`config.mk`:
```
export PLATFORM = asap7
export DESIGN_NAME = memory_game_ctrl
export DESIGN_NICKNAME = d
export VERILOG_FILES = /design/src/rtl/memory_game_ctrl.sv
export SDC_FILE = /design/constraint.sdc
export NUM_CORES = 1
export LEC_CHECK = 0
export ABC_AREA = 0
export BUFFER_PORTS_ARGS = -buffer_cell BUFx2_ASAP7_75t_R
export CORE_UTILIZATION = 55
export CORNER = BC
export DETAILED_ROUTE_END_ITERATION = 6
export GPL_TIMING_DRIVEN = 0
export PLACE_DENSITY = 0.85
export SLEW_MARGIN = 0
export SYNTH_ARGS = -nofsm -noshare
export SYNTH_HDL_FRONTEND = slang
export SYNTH_SLANG_ARGS = --single-unit
export TNS_END_PERCENT = 20
```
`constraint.sdc`:
```
# times in ps, capacitances in fF
create_clock -name clock_25M -period 340 [get_ports clock_25M]
set_input_delay 17 -clock clock_25M [delete_from_list [all_inputs] [get_ports clock_25M]]
set_output_delay 17 -clock clock_25M [all_outputs]
set_load 2 [all_outputs]
```
`src/rtl/memory_game_ctrl.sv`:
```
// Game-logic controller for the 20-card memory game.
// Conditions the three push buttons, owns the cursor, runs the flip/compare
// sequence and publishes the per-card flags, score and win status that the
// VGA renderer draws every frame.
//
// state      | meaning
// -----------+-----------------------------------------------------------
// ST_FIRST   | waiting for the first card of a pair to be selected
// ST_SECOND  | one card face-up, waiting for a different valid card
// ST_COMPARE | single cycle: compare pair ids, score the attempt
// ST_HIDE    | mismatched pair stays face-up until the hide timer expires
// ST_WON     | all pairs matched; selects ignored until reset

module memory_game_ctrl #(
    parameter int DEBOUNCE_CYCLES = 250000,
    parameter int HIDE_DELAY      = 25000000
) (
    input  logic         clock_25M,
    input  logic         reset_n,
    input  logic         move_x,
    input  logic         move_y,
    input  logic         select,
    input  logic [99:0]  card_order,
    output logic [4:0]   cursor_pos,
    output logic [19:0]  card_revealed,
    output logic [19:0]  card_matched,
    output logic [3:0]   pairs_found,
    output logic [7:0]   attempts,
    output logic         game_won
);

    localparam int DB_W = (DEBOUNCE_CYCLES > 1) ? $clog2(DEBOUNCE_CYCLES) : 1;
    localparam int HD_W = (HIDE_DELAY > 1) ? $clog2(HIDE_DELAY) : 1;
    localparam logic [DB_W-1:0] DB_LAST   = DB_W'(DEBOUNCE_CYCLES - 1);
    localparam logic [HD_W-1:0] HIDE_LOAD = HD_W'(HIDE_DELAY - 1);

    typedef enum logic [2:0] {
        ST_FIRST   = 3'd0,
        ST_SECOND  = 3'd1,
        ST_COMPARE = 3'd2,
        ST_HIDE    = 3'd3,
        ST_WON     = 3'd4
    } state_t;

    // Button bit order throughout: [0] move_x, [1] move_y, [2] select.
    logic [2:0]      w_btn;
    logic [2:0]      r_sync_a;
    logic [2:0]      r_sync_b;
    logic [2:0]      r_deb;
    logic [2:0]      r_deb_d;
    logic [DB_W-1:0] r_db_cnt [3];
    logic [2:0]      w_press;

    state_t          r_state;
    state_t          w_next_state;

    logic [4:0]      r_cursor;
    logic [4:0]      r_first;
    logic [4:0]      r_second;
    logic [19:0]     r_revealed;
    logic [19:0]     r_matched;
    logic [3:0]      r_pairs;
    logic [7:0]      r_attempts;
    logic            r_game_won;
    logic [HD_W-1:0] r_hide_cnt;

    logic [4:0]      w_cur_after_y;
    logic [4:0]      w_cur_next;
    logic            w_sel_ok;
    logic            w_pair_eq;
    logic            w_do_first;
    logic            w_do_second;
    logic            w_do_match;
    logic            w_do_mismatch;
    logic            w_hide_done;

    // Pair id of every position; entries past 19 are never addressed but keep
    // the 5-bit index in range. The id LSB only distinguishes the two cards
    // of a pair and plays no part in matching.
    logic [3:0]      w_pair_id [32];
    logic [19:0]     w_unused_id_lsb;

    assign w_btn = {select, move_y, move_x};

    // Two-flop synchroniser plus per-button stability counter; the debounced
    // level only follows after DEBOUNCE_CYCLES consecutive differing samples.
    always_ff @(posedge clock_25M or negedge reset_n) begin
        if (!reset_n) begin
            r_sync_a <= 3'b111;
            r_sync_b <= 3'b111;
            r_deb    <= 3'b111;
            r_deb_d  <= 3'b111;
            for (int i = 0; i < 3; i++) begin
                r_db_cnt[i] <= '0;
            end
        end else begin
            r_sync_a <= w_btn;
            r_sync_b <= r_sync_a;
            r_deb_d  <= r_deb;
            for (int i = 0; i < 3; i++) begin
                if (r_sync_b[i] == r_deb[i]) begin
                    r_db_cnt[i] <= '0;
                end else if (r_db_cnt[i] == DB_LAST) begin
                    r_db_cnt[i] <= '0;
                    r_deb[i]    <= r_sync_b[i];
                end else begin
                    r_db_cnt[i] <= r_db_cnt[i] + DB_W'(1);
                end
            end
        end
    end

    // A press is the single cycle after the debounced level falls.
    assign w_press = r_deb_d & ~r_deb;

    function automatic logic [4:0] step_y(input logic [4:0] p);
        return (p[1:0] == 2'd3) ? (p - 5'd3) : (p + 5'd1);
    endfunction

    function automatic logic [4:0] step_x(input logic [4:0] p);
        return (p < 5'd4) ? (p + 5'd16) : (p - 5'd4);
    endfunction

    assign w_cur_after_y = w_press[1] ? step_y(r_cursor) : r_cursor;
    assign w_cur_next    = w_press[0] ? step_x(w_cur_after_y) : w_cur_after_y;

    // Cursor moves in every state, row step first then column step.
    always_ff @(posedge clock_25M or negedge reset_n) begin
        if (!reset_n) begin
            r_cursor <= '0;
        end else begin
            r_cursor <= w_cur_next;
        end
    end

    genvar g;
    generate
        for (g = 0; g < 32; g++) begin : g_pair_id
            if (g < 20) begin : g_card
                assign w_pair_id[g]       = card_order[5*g+1 +: 4];
                assign w_unused_id_lsb[g] = card_order[5*g];
            end else begin : g_pad
                assign w_pair_id[g] = '0;
            end
        end
    endgenerate

    // Select acts on the cursor as it was before any move in the same cycle.
    assign w_sel_ok  = w_press[2] & ~r_revealed[r_cursor] & ~r_matched[r_cursor];
    assign w_pair_eq = (w_pair_id[r_first] == w_pair_id[r_second]);

    // State register.
    always_ff @(posedge clock_25M or negedge reset_n) begin
        if (!reset_n) begin
            r_state <= ST_FIRST;
        end else begin
            r_state <= w_next_state;
        end
    end

    // Next-state decode and datapath strobes.
    always_comb begin
        w_next_state  = r_state;
        w_do_first    = 1'b0;
        w_do_second   = 1'b0;
        w_do_match    = 1'b0;
        w_do_mismatch = 1'b0;
        w_hide_done   = 1'b0;
        case (r_state)
            ST_FIRST: begin
                if (w_sel_ok) begin
                    w_do_first   = 1'b1;
                    w_next_state = ST_SECOND;
                end
            end
            ST_SECOND: begin
                // The first card is already revealed, so re-selecting it fails w_sel_ok.
                if (w_sel_ok) begin
                    w_do_second  = 1'b1;
                    w_next_state = ST_COMPARE;
                end
            end
            ST_COMPARE: begin
                if (w_pair_eq) begin
                    w_do_match   = 1'b1;
                    w_next_state = (r_pairs == 4'd9) ? ST_WON : ST_FIRST;
                end else begin
                    w_do_mismatch = 1'b1;
                    w_next_state  = ST_HIDE;
                end
            end
            ST_HIDE: begin
                if (r_hide_cnt == '0) begin
                    w_hide_done  = 1'b1;
                    w_next_state = ST_FIRST;
                end
            end
            ST_WON: begin
                w_next_state = ST_WON;
            end
            default: begin
                w_next_state = ST_FIRST;
            end
        endcase
    end

    // Card flags, score, hide timer and latched positions.
    always_ff @(posedge clock_25M or negedge reset_n) begin
        if (!reset_n) begin
            r_first    <= '0;
            r_second   <= '0;
            r_revealed <= '0;
            r_matched  <= '0;
            r_pairs    <= '0;
            r_attempts <= '0;
            r_game_won <= 1'b0;
            r_hide_cnt <= '0;
        end else begin
            if (w_do_first) begin
                r_revealed[r_cursor] <= 1'b1;
                r_first              <= r_cursor;
            end
            if (w_do_second) begin
                r_revealed[r_cursor] <= 1'b1;
                r_second             <= r_cursor;
            end
            if (w_do_match || w_do_mismatch) begin
                if (r_attempts != 8'hFF) begin
                    r_attempts <= r_attempts + 8'd1;
                end
            end
            if (w_do_match) begin
                r_matched[r_first]   <= 1'b1;
                r_matched[r_second]  <= 1'b1;
                r_revealed[r_first]  <= 1'b0;
                r_revealed[r_second] <= 1'b0;
                r_pairs              <= r_pairs + 4'd1;
                if (r_pairs == 4'd9) begin
                    r_game_won <= 1'b1;
                end
            end
            if (w_do_mismatch) begin
                r_hide_cnt <= HIDE_LOAD;
            end
            if (r_state == ST_HIDE) begin
                if (w_hide_done) begin
                    r_revealed[r_first]  <= 1'b0;
                    r_revealed[r_second] <= 1'b0;
                end else begin
                    r_hide_cnt <= r_hide_cnt - HD_W'(1);
                end
            end
        end
    end

    assign cursor_pos    = r_cursor;
    assign card_revealed = r_revealed;
    assign card_matched  = r_matched;
    assign pairs_found   = r_pairs;
    assign attempts      = r_attempts;
    assign game_won      = r_game_won;

endmodule

```
`asap7_excerpts/config.mk`:
```
# Some lines of asap7/config.mk
# The design's config.mk overrides what is set with ?=.
export DONT_USE_CELLS          = *x1p*_ASAP7* *xp*_ASAP7*
export DONT_USE_CELLS          += SDF* ICG*
export MIN_ROUTING_LAYER       ?= M2
export MIN_CLK_ROUTING_LAYER   ?= M4
export MAX_ROUTING_LAYER       ?= M7
```
`asap7_excerpts/tech.lef`:
```
# Some lines of asap7/lef/asap7_tech_1x_201209.lef
LAYER M2
  TYPE ROUTING ;
  DIRECTION HORIZONTAL ;
  WIDTH 0.018 ;
  PITCH 0.045 0.036 ;
END M2
LAYER M3
  TYPE ROUTING ;
  DIRECTION VERTICAL ;
  PITCH 0.036 ;
  WIDTH 0.018 ;
END M3
LAYER M4
  TYPE ROUTING ;
  DIRECTION HORIZONTAL ;
  PITCH 0.048 ;
  WIDTH 0.024 ;
END M4
LAYER M5
  TYPE ROUTING ;
  DIRECTION VERTICAL ;
  PITCH 0.048 ;
  WIDTH 0.024 ;
END M5
LAYER M6
  TYPE ROUTING ;
  DIRECTION HORIZONTAL ;
  PITCH 0.064 ;
  WIDTH 0.032 ;
END M6
LAYER M7
  TYPE ROUTING ;
  DIRECTION VERTICAL ;
  PITCH 0.064 ;
  WIDTH 0.032 ;
  TYPE ROUTING ;
  DIRECTION VERTICAL ;
END M7
# Some lines of asap7/lef/asap7sc7p5t_28_R_1x_220121a.lef
SITE asap7sc7p5t
  CLASS CORE ;
  SIZE 0.054 BY 0.270 ;
END asap7sc7p5t
```
`asap7_excerpts/setRC.tcl`:
```
# Some lines of asap7/setRC.tcl
# Resistance in kohm and capacitance in fF, per um of wire. Final timing uses extracted values instead.
set_layer_rc -layer M2 -resistance 4.62311E-02 -capacitance 1.84542E-01
set_layer_rc -layer M3 -resistance 3.63251E-02 -capacitance 1.53955E-01
set_layer_rc -layer M4 -resistance 2.03083E-02 -capacitance 1.89434E-01
set_layer_rc -layer M5 -resistance 1.93005E-02 -capacitance 1.71593E-01
set_layer_rc -layer M6 -resistance 1.18619E-02 -capacitance 1.76146E-01
set_layer_rc -layer M7 -resistance 1.25311E-02 -capacitance 1.47030E-01
set_wire_rc -signal -resistance 3.23151E-02 -capacitance 1.73323E-01
set_wire_rc -clock -resistance 5.13971E-02 -capacitance 1.44549E-01
```
`asap7_excerpts/cells.lib`:
```
/* An excerpt, not the whole library; the values are those that the flow read. It holds, for a
   selection of cell families, the type with the most total area after synthesis (run 1). It also
   covers part of the worst setup path after layout (run 1). Delay tables are given for some arcs of
   that path, cut to the rows and columns near its slews and loads. Of an arc's conditions, only
   those that set its delay on the path are kept. Further tables are examples, with their first few
   index points only. All files have the units and conditions of the first. Other cells, attributes
   and tables are omitted. */
/* asap7/lib/NLDM/asap7sc7p5t_AO_RVT_FF_nldm_211120.lib.gz */
library (asap7sc7p5t_AO_RVT_FF_nldm_211120) {
  delay_model : table_lookup;
  capacitive_load_unit (1,ff);
  leakage_power_unit : "1pW";
  time_unit : "1ps";
  voltage_unit : "1V";
  input_threshold_pct_fall : 50;
  input_threshold_pct_rise : 50;
  nom_temperature : 0;
  nom_voltage : 0.77;
  output_threshold_pct_fall : 50;
  output_threshold_pct_rise : 50;
  slew_lower_threshold_pct_fall : 10;
  slew_lower_threshold_pct_rise : 10;
  slew_upper_threshold_pct_fall : 90;
  slew_upper_threshold_pct_rise : 90;
  operating_conditions (PVT_0P77V_0C) {
    process : 1;
    temperature : 0;
    voltage : 0.77;
  }
  lu_table_template (delay_template_7x7_x1) {
    variable_1 : input_net_transition;
    variable_2 : total_output_net_capacitance;
  }
  cell (AOI22x1_ASAP7_75t_R) {
    area : 0.1458;
    pin (Y) {
      direction : output;
      function : "(!A1 * !B1) + (!A1 * !B2) + (!A2 * !B1) + (!A2 * !B2)";
      timing () {
        related_pin : "B1";
        timing_sense : negative_unate;
        timing_type : combinational;
        when : "(!A1 * !A2 * B2)";
        cell_fall (delay_template_7x7_x1) {
          index_1 ("5, 10, 20");
          index_2 ("1.44, 2.88");
          values ( \
            "8.73608, 11.662", \
            "9.72597, 12.6537", \
            "11.4038, 14.5417" \
          );
        }
      }
    }
    pin (A1) {
      direction : input;
      capacitance : 1.19891;
    }
    pin (A2) {
      direction : input;
      capacitance : 1.33496;
    }
    pin (B1) {
      direction : input;
      capacitance : 1.10319;
    }
    pin (B2) {
      direction : input;
      capacitance : 1.24856;
    }
  }
}
/* asap7/lib/NLDM/asap7sc7p5t_INVBUF_RVT_FF_nldm_220122.lib.gz */
library (asap7sc7p5t_INVBUF_RVT_FF_nldm_211120) {
  lu_table_template (delay_template_7x7_x1) {
    variable_1 : input_net_transition;
    variable_2 : total_output_net_capacitance;
  }
  cell (BUFx4f_ASAP7_75t_R) {
    area : 0.11664;
    pin (Y) {
      direction : output;
      function : "A";
      timing () {
        related_pin : "A";
        timing_sense : positive_unate;
        timing_type : combinational;
        cell_fall (delay_template_7x7_x1) {
          index_1 ("5, 10, 20");
          index_2 ("5.76, 11.52");
          values ( \
            "15.0062, 18.7808", \
            "16.6978, 20.4654", \
            "19.7144, 23.497" \
          );
        }
      }
    }
    pin (A) {
      direction : input;
      capacitance : 1.08995;
    }
  }
  cell (INVx1_ASAP7_75t_R) {
    area : 0.04374;
    leakage_power () {
      value : 32.6162;
    }
    pin (Y) {
      direction : output;
      function : "!A";
    }
    pin (A) {
      direction : input;
      capacitance : 0.683716;
    }
  }
}
/* asap7/lib/NLDM/asap7sc7p5t_OA_RVT_FF_nldm_211120.lib.gz */
library (asap7sc7p5t_OA_RVT_FF_nldm_211120) {
  lu_table_template (delay_template_7x7_x1) {
    variable_1 : input_net_transition;
    variable_2 : total_output_net_capacitance;
  }
  cell (OAI21x1_ASAP7_75t_R) {
    area : 0.11664;
    pin (Y) {
      direction : output;
      function : "(!A1 * !A2) + (!B)";
      timing () {
        related_pin : "A1";
        timing_sense : negative_unate;
        timing_type : combinational;
        cell_rise (delay_template_7x7_x1) {
          index_1 ("20, 40");
          index_2 ("0.72, 1.44");
          values ( \
            "11.6419, 13.9745", \
            "15.0582, 18.0923" \
          );
        }
      }
    }
    pin (A1) {
      direction : input;
      capacitance : 1.23921;
    }
    pin (A2) {
      direction : input;
      capacitance : 1.07892;
    }
    pin (B) {
      direction : input;
      capacitance : 1.37889;
    }
  }
}
/* asap7/lib/NLDM/asap7sc7p5t_SIMPLE_RVT_FF_nldm_211120.lib.gz */
library (asap7sc7p5t_SIMPLE_RVT_FF_nldm_250407) {
  lu_table_template (delay_template_7x7) {
    variable_1 : input_net_transition;
    variable_2 : total_output_net_capacitance;
  }
  power_lut_template (power_template_7x7) {
    variable_1 : input_transition_time;
    variable_2 : total_output_net_capacitance;
  }
  cell (AND2x2_ASAP7_75t_R) {
    area : 0.08748;
    cell_leakage_power : 91.3895;
    leakage_power () {
      value : 91.3895;
    }
    pin (Y) {
      direction : output;
      function : "(A * B)";
    }
    pin (A) {
      direction : input;
      capacitance : 0.565527;
    }
    pin (B) {
      direction : input;
      capacitance : 0.577011;
    }
  }
  cell (NAND2x1_ASAP7_75t_R) {
    area : 0.08748;
    cell_leakage_power : 73.0228;
    leakage_power () {
      value : 73.0228;
    }
    pin (Y) {
      direction : output;
      function : "(!A) + (!B)";
      internal_power () {
        related_pin : "B";
        rise_power (power_template_7x7) {
          index_1 ("5, 10");
          index_2 ("0.72, 1.44, 2.88");
          values ( \
            "0.258992, 0.283162, 0.305277", \
            "0.236216, 0.257186, 0.281577" \
          );
        }
      }
    }
    pin (A) {
      direction : input;
      capacitance : 1.07898;
    }
    pin (B) {
      direction : input;
      capacitance : 1.08055;
    }
  }
  cell (NOR2x1_ASAP7_75t_R) {
    area : 0.08748;
    pin (Y) {
      direction : output;
      function : "(!A * !B)";
      timing () {
        related_pin : "B";
        timing_sense : negative_unate;
        timing_type : combinational;
        cell_rise (delay_template_7x7) {
          index_1 ("10, 20, 40");
          index_2 ("0.72, 1.44, 2.88");
          values ( \
            "7.35075, 9.4301, 13.2457", \
            "9.11875, 11.9025, 16.3684", \
            "11.4874, 15.1058, 20.9371" \
          );
        }
      }
    }
    pin (A) {
      direction : input;
      capacitance : 1.08944;
    }
    pin (B) {
      direction : input;
      capacitance : 1.10419;
    }
  }
  cell (OR3x1_ASAP7_75t_R) {
    area : 0.08748;
    pin (Y) {
      direction : output;
      function : "(A) + (B) + (C)";
      timing () {
        related_pin : "C";
        timing_sense : positive_unate;
        timing_type : combinational;
        cell_fall (delay_template_7x7) {
          index_1 ("10, 20, 40");
          index_2 ("0.72, 1.44");
          values ( \
            "20.6325, 23.1986", \
            "22.3352, 24.8895", \
            "24.8863, 27.5249" \
          );
        }
      }
    }
    pin (A) {
      direction : input;
      capacitance : 0.653695;
    }
    pin (B) {
      direction : input;
      capacitance : 0.613187;
    }
    pin (C) {
      direction : input;
      capacitance : 0.646268;
    }
  }
}
/* asap7/lib/NLDM/asap7sc7p5t_SEQ_RVT_FF_nldm_220123.lib */
library (asap7sc7p5t_SEQ_RVT_FF_nldm_220123) {
  power_lut_template (passive_power_template_7x1) {
    variable_1 : input_transition_time;
  }
  cell (DFFASRHQNx1_ASAP7_75t_R) {
    area : 0.37908;
    leakage_power () {
      value : 190.671;
    }
    pin (QN) {
      direction : output;
      function : "IQN";
    }
    pin (CLK) {
      direction : input;
      capacitance : 0.503152;
      internal_power () {
        when : "(!D * !RESETN * !SETN * !QN)";
        rise_power (passive_power_template_7x1) {
          index_1 ("5, 10");
          values ( \
            "0.3345, 0.32966" \
          );
        }
      }
    }
    pin (D) {
      direction : input;
      capacitance : 0.623429;
    }
    pin (RESETN) {
      direction : input;
      capacitance : 0.802909;
    }
    pin (SETN) {
      direction : input;
      capacitance : 1.16446;
    }
    ff (IQN,IQNN) {
      clear : "!SETN";
      clocked_on : "CLK";
      next_state : "!D";
      preset : "!RESETN";
    }
  }
}
```
Cells and area after synthesis (run 1), for the excerpt's cell types
{"cell": "DFFASRHQNx1", "n": 162, "area_um2": 61.411}
{"cell": "NAND2x1", "n": 94, "area_um2": 8.223}
{"cell": "AND2x2", "n": 77, "area_um2": 6.736}
{"cell": "INVx1", "n": 152, "area_um2": 6.648}
{"cell": "OAI21x1", "n": 40, "area_um2": 4.666}
{"cell": "OR3x1", "n": 52, "area_um2": 4.549}
{"cell": "NOR2x1", "n": 32, "area_um2": 2.799}
{"cell": "AOI22x1", "n": 14, "area_um2": 2.041}
{"cell": "BUFx4f", "n": 1, "area_um2": 0.117}
{"cell": "types not in the excerpt (27)", "n": 506, "area_um2": 53.961}
{"cell": "total", "n": 1130, "area_um2": 151.151}

Slew, load and delay along the final worst setup path (run 1)
Loads are pin plus wire capacitance. Wire resistance can move a delay away from a plain table lookup.
{"block": "layout_path_start", "path_type": "register to register", "launch_clk_at_ps": 62.4}
{"cell": "DFFASRHQNx1", "pins": "CLK to QN", "edges": "rise to rise", "wire_delay_in_ps": 0.0, "input_transition_ps": 13.6, "load_cap_fF": 4.70, "cell_delay_ps": 54.6}
{"cell": "INVx2", "pins": "A to Y", "edges": "rise to fall", "wire_delay_in_ps": 0.6, "input_transition_ps": 39.7, "load_cap_fF": 8.06, "cell_delay_ps": 21.1}
{"cell": "BUFx2", "pins": "A to Y", "edges": "fall to fall", "wire_delay_in_ps": 0.5, "input_transition_ps": 30.1, "load_cap_fF": 7.72, "cell_delay_ps": 28.5}
{"cell": "OA211x2", "pins": "C to Y", "edges": "fall to fall", "wire_delay_in_ps": 0.9, "input_transition_ps": 24.1, "load_cap_fF": 1.50, "cell_delay_ps": 33.5}
{"cell": "NOR2x1", "pins": "B to Y", "edges": "fall to rise", "wire_delay_in_ps": 0.2, "input_transition_ps": 11.4, "load_cap_fF": 2.58, "cell_delay_ps": 12.5}
{"cell": "AOI22x1", "pins": "B1 to Y", "edges": "rise to fall", "wire_delay_in_ps": 0.9, "input_transition_ps": 19.7, "load_cap_fF": 2.13, "cell_delay_ps": 12.8}
{"cell": "OA211x2", "pins": "C to Y", "edges": "fall to fall", "wire_delay_in_ps": 0.3, "input_transition_ps": 23.6, "load_cap_fF": 0.76, "cell_delay_ps": 31.9}
{"cell": "OR4x2", "pins": "D to Y", "edges": "fall to fall", "wire_delay_in_ps": 0.1, "input_transition_ps": 9.4, "load_cap_fF": 5.72, "cell_delay_ps": 40.2}
{"cell": "OR3x1", "pins": "C to Y", "edges": "fall to fall", "wire_delay_in_ps": 0.8, "input_transition_ps": 24.4, "load_cap_fF": 1.25, "cell_delay_ps": 24.7}
{"cell": "BUFx4f", "pins": "A to Y", "edges": "fall to fall", "wire_delay_in_ps": 0.1, "input_transition_ps": 11.4, "load_cap_fF": 8.26, "cell_delay_ps": 17.4}
{"cell": "BUFx6f", "pins": "A to Y", "edges": "fall to fall", "wire_delay_in_ps": 2.9, "input_transition_ps": 17.6, "load_cap_fF": 15.09, "cell_delay_ps": 20.0}
{"cell": "OAI21x1", "pins": "A1 to Y", "edges": "fall to rise", "wire_delay_in_ps": 3.5, "input_transition_ps": 20.9, "load_cap_fF": 0.70, "cell_delay_ps": 11.7}
{"block": "layout_path_end", "arrival_ps": 382.3, "required_ps": 387.2, "slack_ps": 4.9}

==> results of run 1 <==
## critical path, cell delays in order (launching register included)
cell and delay (ps):
DFFASRHQNx1 55, INVx2 21, BUFx2 29, OA211x2 33
NOR2x1 13, AOI22x1 13, OA211x2 32, OR4x2 40
OR3x1 25, BUFx4f 17, BUFx6f 20, OAI21x1 12
## cell usage after synthesis
cell type and instances:
BUFx3 4, OA211x2 44, INVx2 2, NOR2x1 32, OA33x2 1, DFFASRHQNx1 162, AO22x1 20, OR3x1 52
OR5x1 4, AND5x1 6, TIEHIx1 1, NOR3x1 1, OR4x1 19, AO21x1 56, INVx1 152, OR2x2 28
NAND2x1 94, OAI21x1 40, AND4x1 19, BUFx2 42, AOI22x1 14, BUFx4f 1, AO32x1 33, OR4x2 2
AND2x2 77, AND3x1 76, XOR2x2 11, AO221x1 10, BUFx6f 9, AOI211x1 10, XNOR2x2 12, OA21x2 52
AOI21x1 37, AO33x2 1, OA22x2 2, AO211x2 4
## routing by layer
layer  global-route usage, %  up-vias  part of all wire, %
M7                         0        -                    0
M1                         -     4465                    -
M2                     30.05     6632                   33
M6                         0        0                    0
M5                     2.708        0                  2.4
M3                     24.68     1090                   49
M4                     3.467      101                   16
## metrics by stage
step | cells | instance area (um^2)
global route | 1609 | 180.2
floorplan | 1291 | 158.2
global placement | 1555 | 172.1
detailed placement | 1557 | 172.8
finish | 1609 | 180.2
CTS | 1608 | 180.2
## registers in the layout, indices dropped and copies added, names as in the netlist
signal and cells:
attempts 8, card_matched 20, card_revealed 20, cursor_pos 5
game_won 1, pairs_found 4, r_db_cnt 54, r_deb 3
r_deb_d 3, r_first 5, r_hide_cnt 25, r_second 5
r_state 3, r_sync_a 3, r_sync_b 3
## what timing repair did
item / in CTS / in global routing
setup buffers: 0 / 1
gates resized for setup: 1 / 0
endpoints found under the setup margin: 6 / 31
hold endpoints to repair: 76 / 0
hold buffers: 19 / 0
## logic make-up after synthesis
logic type,share of synthesized area [%]
buffers and inverters,7.678
AOI/OAI and AO/OA,24.85
and+or+nand+nor,24.38
DFF,40.63
other,0.02894
xor gates and xnor gates,2.440
## final cells by class
type	count	area [um^2]
inverters	154	6.780
fillers	1326	91.91
well taps	122	3.558
tie cells	162	7.086
clock inverters	10	1.881
multi-input cells	757	78.09
clock buffers	22	4.097
repair buffers	164	12.50
plain buffers	56	4.841
flip-flops and latches	162	61.41
## worst max-delay path by stage
stage                      end  slack (ps)  cells past startpoint
6_report       card_matched[4]           5                     11
5_1_grt        card_matched[4]           2                     11
4_1_cts        card_matched[4]           1                     11
3_5_place_dp   card_matched[5]           5                     11
3_3_place_gp   card_matched[5]           7                     11
2_1_floorplan     r_db_cnt[17]          31                      8
## where the power goes
part | total (W) | switching (W) | internal [W]
combinational | 0.000275 | 0.000139 | 0.000136
clock | 0.000661 | 0.000307 | 0.000354
sequential | 0.000599 | 0.0000537 | 0.000545
total | 0.00153 | 0.000499 | 0.00104
==> flow_metrics.env, run 1 <==
export IMPL_status="complete, no violations"
export IMPL_pre_cts_ws_ps=4.919
export IMPL_startpoint_type="flop"
export IMPL_root_buffer="BUFx4"
export IMPL_grt_max_degree=73
export IMPL_grt_pass1_vias=10700
export IMPL_critPathCaptureType="flop"
export IMPL_synth_area_um2=151.2
export IMPL_final_core_util_pct=66.23
export IMPL_ir_drop_mv=4.307
export IMPL_seq_area_frac_synth_pct=40.63
export IMPL_wl_m2_mm=1.166
export IMPL_area_growth_syn_to_layout_pct=19.24
export IMPL_ff2ff_setup_slack_ps=5
export IMPL_fp_row_count=61
export IMPL_cts_sinks=162
export IMPL_ys_warnings_count=1
export IMPL_drt_total_wl_mm=3.574
export IMPL_wl_m4_um=575
export IMPL_finalSetupViolations=0
export IMPL_cts_tree="done"
export IMPL_path_class="flop to flop"
export IMPL_setup_ws_ps=4.916
export IMPL_r2r_end="card_matched[4]"
export IMPL_die_h_um=18.58
export IMPL_track_usage_pct=12.39
export IMPL_hpwlAfterDp_mm=2.684
export IMPL_io_pins=163
export IMPL_layout_drive_gt1_share_pct=32.89
export IMPL_die_width_um=18.58
export IMPL_cp_required_ps=387
export IMPL_hp_class="input pin to async pin"
export IMPL_htree_num_levels=4
export IMPL_relSlewSlack_pct=45.53
export IMPL_fin_crit_sh_pct=98.55
export IMPL_reg2reg_depth=11
export IMPL_hold_viol_final=0
export IMPL_pwr_density_cell_nw_per_um2=8516
export IMPL_coreArea_um2=272.2
export IMPL_path_clk_slew_ps=16
export IMPL_power_leakage_nw=100.4
export IMPL_final_cell_mix="BUFx2, DFFASRHQNx1, TIEHIx1"
export IMPL_crit_fanout=10
export IMPL_numCtsBuffers=17
export IMPL_drtIter0Drc=392
export IMPL_grt_setup_unrepaired="no"
export IMPL_r2r_start="r_second[0]"
export IMPL_finClkSkew_ps=4.744
export IMPL_synthCells=1130
export IMPL_drtAntennaViolNets=0
export IMPL_slew_violations=0
export IMPL_gp_congestion=0.5884
export IMPL_power_w=0.001535
export IMPL_avgViaCountPerCell=7.637
export IMPL_vias=12290
export IMPL_dieArea_um2=345.1
export IMPL_startpoint="r_second[0]"
export IMPL_fin_nets=1579
export IMPL_clock_latency_ps=64
export IMPL_tightest_slew_ps=174.3
export IMPL_port_buffer_count=142
export IMPL_grt_pass1_wl_mm=5.517
export IMPL_fmax_mhz=2984
export IMPL_wl_per_cell_um=2.221
export IMPL_synth_cell_types=36
export IMPL_syn_avg_cell_area_um2=0.1338
export IMPL_synth_top_area_cell="DFFASRHQNx1"
export IMPL_synth_seq_cells=162
export IMPL_wl_m3_mm=1.748
export IMPL_yosysTopAreaCellShare_pct=40.63
export IMPL_setup_tns_ps=0
export IMPL_grt_overflow=0
export IMPL_synthTopCellsByArea="DFFASRHQNx1, NAND2x1, AND2x2, AND3x1, INVx1"
export IMPL_route_detailed_drc=0
export IMPL_arrival_ps=382
export IMPL_antenna_cells=0
export IMPL_cts_path_max_buffers=2
export IMPL_worst_hold_slack_ps=8.005
export IMPL_initial_core_util_pct=55.54
export IMPL_maxCapViolCount=0
export IMPL_post_route_min_period_ps=335.1
export IMPL_drt_pre_antenna_iters=4
export IMPL_final_common_cell="BUFx2"
No activity file was read; power rests on OpenSTA's default activity.
==> run 2: changes to the inputs <==
Settings changed: BUFFER_PORTS_ARGS -buffer_cell BUFx2_ASAP7_75t_R to -buffer_cell BUFx4_ASAP7_75t_R.
==> run 2 against run 1 <==
- clock power about the same
- clock skew is 0.27 ps lower
- global-route usage is 0.21 points higher
- setup slack got worse by 0.92 ps
- power is 1.3% higher
- maximum frequency fell by 0.27%
- final cell count down 0.12%
- wire length grew 2.7%
- sequential power about the same
- cell area up 2.1%
- first-iteration DRC count is 10% lower
- sequential share of layout area shrank 0.70 points
- critical endpoint is now card_matched[1]
==> flow_metrics.env, run 2 (synthesized netlist as in run 1, its figures left out) <==
export IMPL_regMostFlops="r_db_cnt"
export IMPL_drtIter0Drc=351
export IMPL_fin_nets=1577
export IMPL_setup_tns_ps=0
export IMPL_hpwlAfterDp_mm=2.756
export IMPL_port_buffer_count=142
export IMPL_fp_row_count=61
export IMPL_crit_fanout=10
export IMPL_ir_drop_mv=4.875
export IMPL_avgViaCountPerCell=7.704
export IMPL_gp_congestion=0.5891
export IMPL_drtAntennaViolNets=0
export IMPL_grt_max_degree=163
export IMPL_worst_hold_slack_ps=4.230
export IMPL_numCtsBuffers=17
export IMPL_relSlewSlack_pct=53.11
export IMPL_arrival_ps=384
export IMPL_fill_cells=1396
export IMPL_post_route_min_period_ps=336.0
export IMPL_die_width_um=18.58
export IMPL_top_regs="r_db_cnt x54, r_hide_cnt x25"
export IMPL_status="complete, no violations"
export IMPL_finClkSkew_ps=4.471
export IMPL_root_buffer="BUFx4"
export IMPL_drt_pre_antenna_iters=5
export IMPL_power_leakage_nw=106.5
export IMPL_final_core_util_pct=67.62
export IMPL_route_detailed_drc=0
export IMPL_startpoint_type="flop"
export IMPL_power_w=0.001555
export IMPL_cp_required_ps=388
export IMPL_io_pins=163
export IMPL_critPathCaptureType="flop"
export IMPL_drt_total_wl_mm=3.671
export IMPL_maxCapViolCount=0
export IMPL_wl_per_cell_um=2.284
export IMPL_cts_tree="done"
export IMPL_pwr_density_cell_nw_per_um2=8452
export IMPL_path_class="flop to flop"
export IMPL_htree_num_levels=4
export IMPL_path_clk_slew_ps=14
export IMPL_fmax_mhz=2976
export IMPL_slew_violations=0
export IMPL_tightest_slew_ps=150.0
export IMPL_final_cell_mix="DFFASRHQNx1, TIEHIx1, INVx1"
export IMPL_layout_drive_gt1_share_pct=32.79
export IMPL_finalSetupViolations=0
export IMPL_die_h_um=18.58
export IMPL_initial_core_util_pct=55.54
export IMPL_grt_setup_unrepaired="no"
export IMPL_clock_latency_ps=64
export IMPL_grt_overflow=0
export IMPL_largest_reg_flops=54
export IMPL_grt_pass1_vias=10880
export IMPL_track_usage_pct=12.60
export IMPL_hp_class="input pin to flop"
export IMPL_area_growth_syn_to_layout_pct=21.75
export IMPL_antenna_cells=0
export IMPL_fin_crit_sh_pct=98.82
export IMPL_coreArea_um2=272.2
export IMPL_dieArea_um2=345.1
export IMPL_cts_sinks=162
export IMPL_hold_viol_final=0
export IMPL_vias=12380
export IMPL_cts_path_max_buffers=2
export IMPL_grt_pass1_wl_mm=5.591
run 2: metal layers:
layer | track usage [%] | vias to the layer above | part of all wire, % | wire length [um]
M7 | 0 | - | 0 | 0
M6 | 0 | 0 | 0 | 0
M5 | 2.850 | 0 | 2.7 | 100
M4 | 2.785 | 110 | 14 | 521
M3 | 25.80 | 1068 | 50 | 1831
M2 | 30.36 | 6741 | 33 | 1216
M1 | - | 4461 | - | -
run 2: repair_timing:
action	4_1_cts	5_1_grt
endpoints found under the hold margin	3	50
hold buffers	12	5
resized for setup	0	1
setup buffers	0	1
setup endpoints to repair	0	35
run 2: cell type report:
cell class | instances | area (um^2) | area share (%)
multi-input combinational | 757 | 78.09 | 42.43
sequential | 162 | 61.41 | 33.37
tap | 122 | 3.558 | 1.933
buffer | 56 | 4.841 | 2.630
timing repair buffer | 162 | 16.46 | 8.945
inverter | 154 | 6.780 | 3.684
tie | 162 | 7.086 | 3.850
clock buffer | 21 | 4.082 | 2.218
clock inverter | 11 | 1.720 | 0.9349
run 2: stage by stage:
stage                     instance area (um^2)  instances  setup WS, ps
after floorplan                          158.2       1291         31.40
after global placement                   176.2       1555         5.315
after detailed placement                 176.2       1555         4.341
after CTS                                182.9       1599        0.5155
after global routing                     184.0       1607         1.088
final                                    184.0       1607         4.001
run 2: worst max-delay path, stage by stage, from the launching register on:
cell and delay (ps):
DFFASRHQNx1 57, INVx2 16, BUFx2 28, AO211x2 20
OA211x2 25, OR3x1 26, OA211x2 25, OR4x2 39
OR3x1 24, BUFx4f 17, BUFx6f 21, OAI21x1 12
run 2: where the power goes:
part / total, W / internal (W) / switching (W) / leakage (nW)
logic: 0.000294 / 0.000155 / 0.000139 / 84.3
clock network: 0.000662 / 0.000358 / 0.000304 / 4.72
registers: 0.000599 / 0.000545 / 0.0000537 / 17.5
total: 0.00156 / 0.00106 / 0.000497 / 106
run 2: path summary, 6_finish.rpt:
check	start	to	slack (ps)	depth (start not counted)
setup / recovery	r_first[0]	card_matched[1]	4	11
hold / removal	move_y	r_sync_a[1]	4	5
setup reg to reg	r_first[0]	card_matched[1]	4	11
hold reg to reg	r_sync_a[2]	r_sync_b[2]	29	1
max in group asynchronous	reset_n	r_db_cnt[22]	266	5
min in group asynchronous	reset_n	card_revealed[12]	5	5
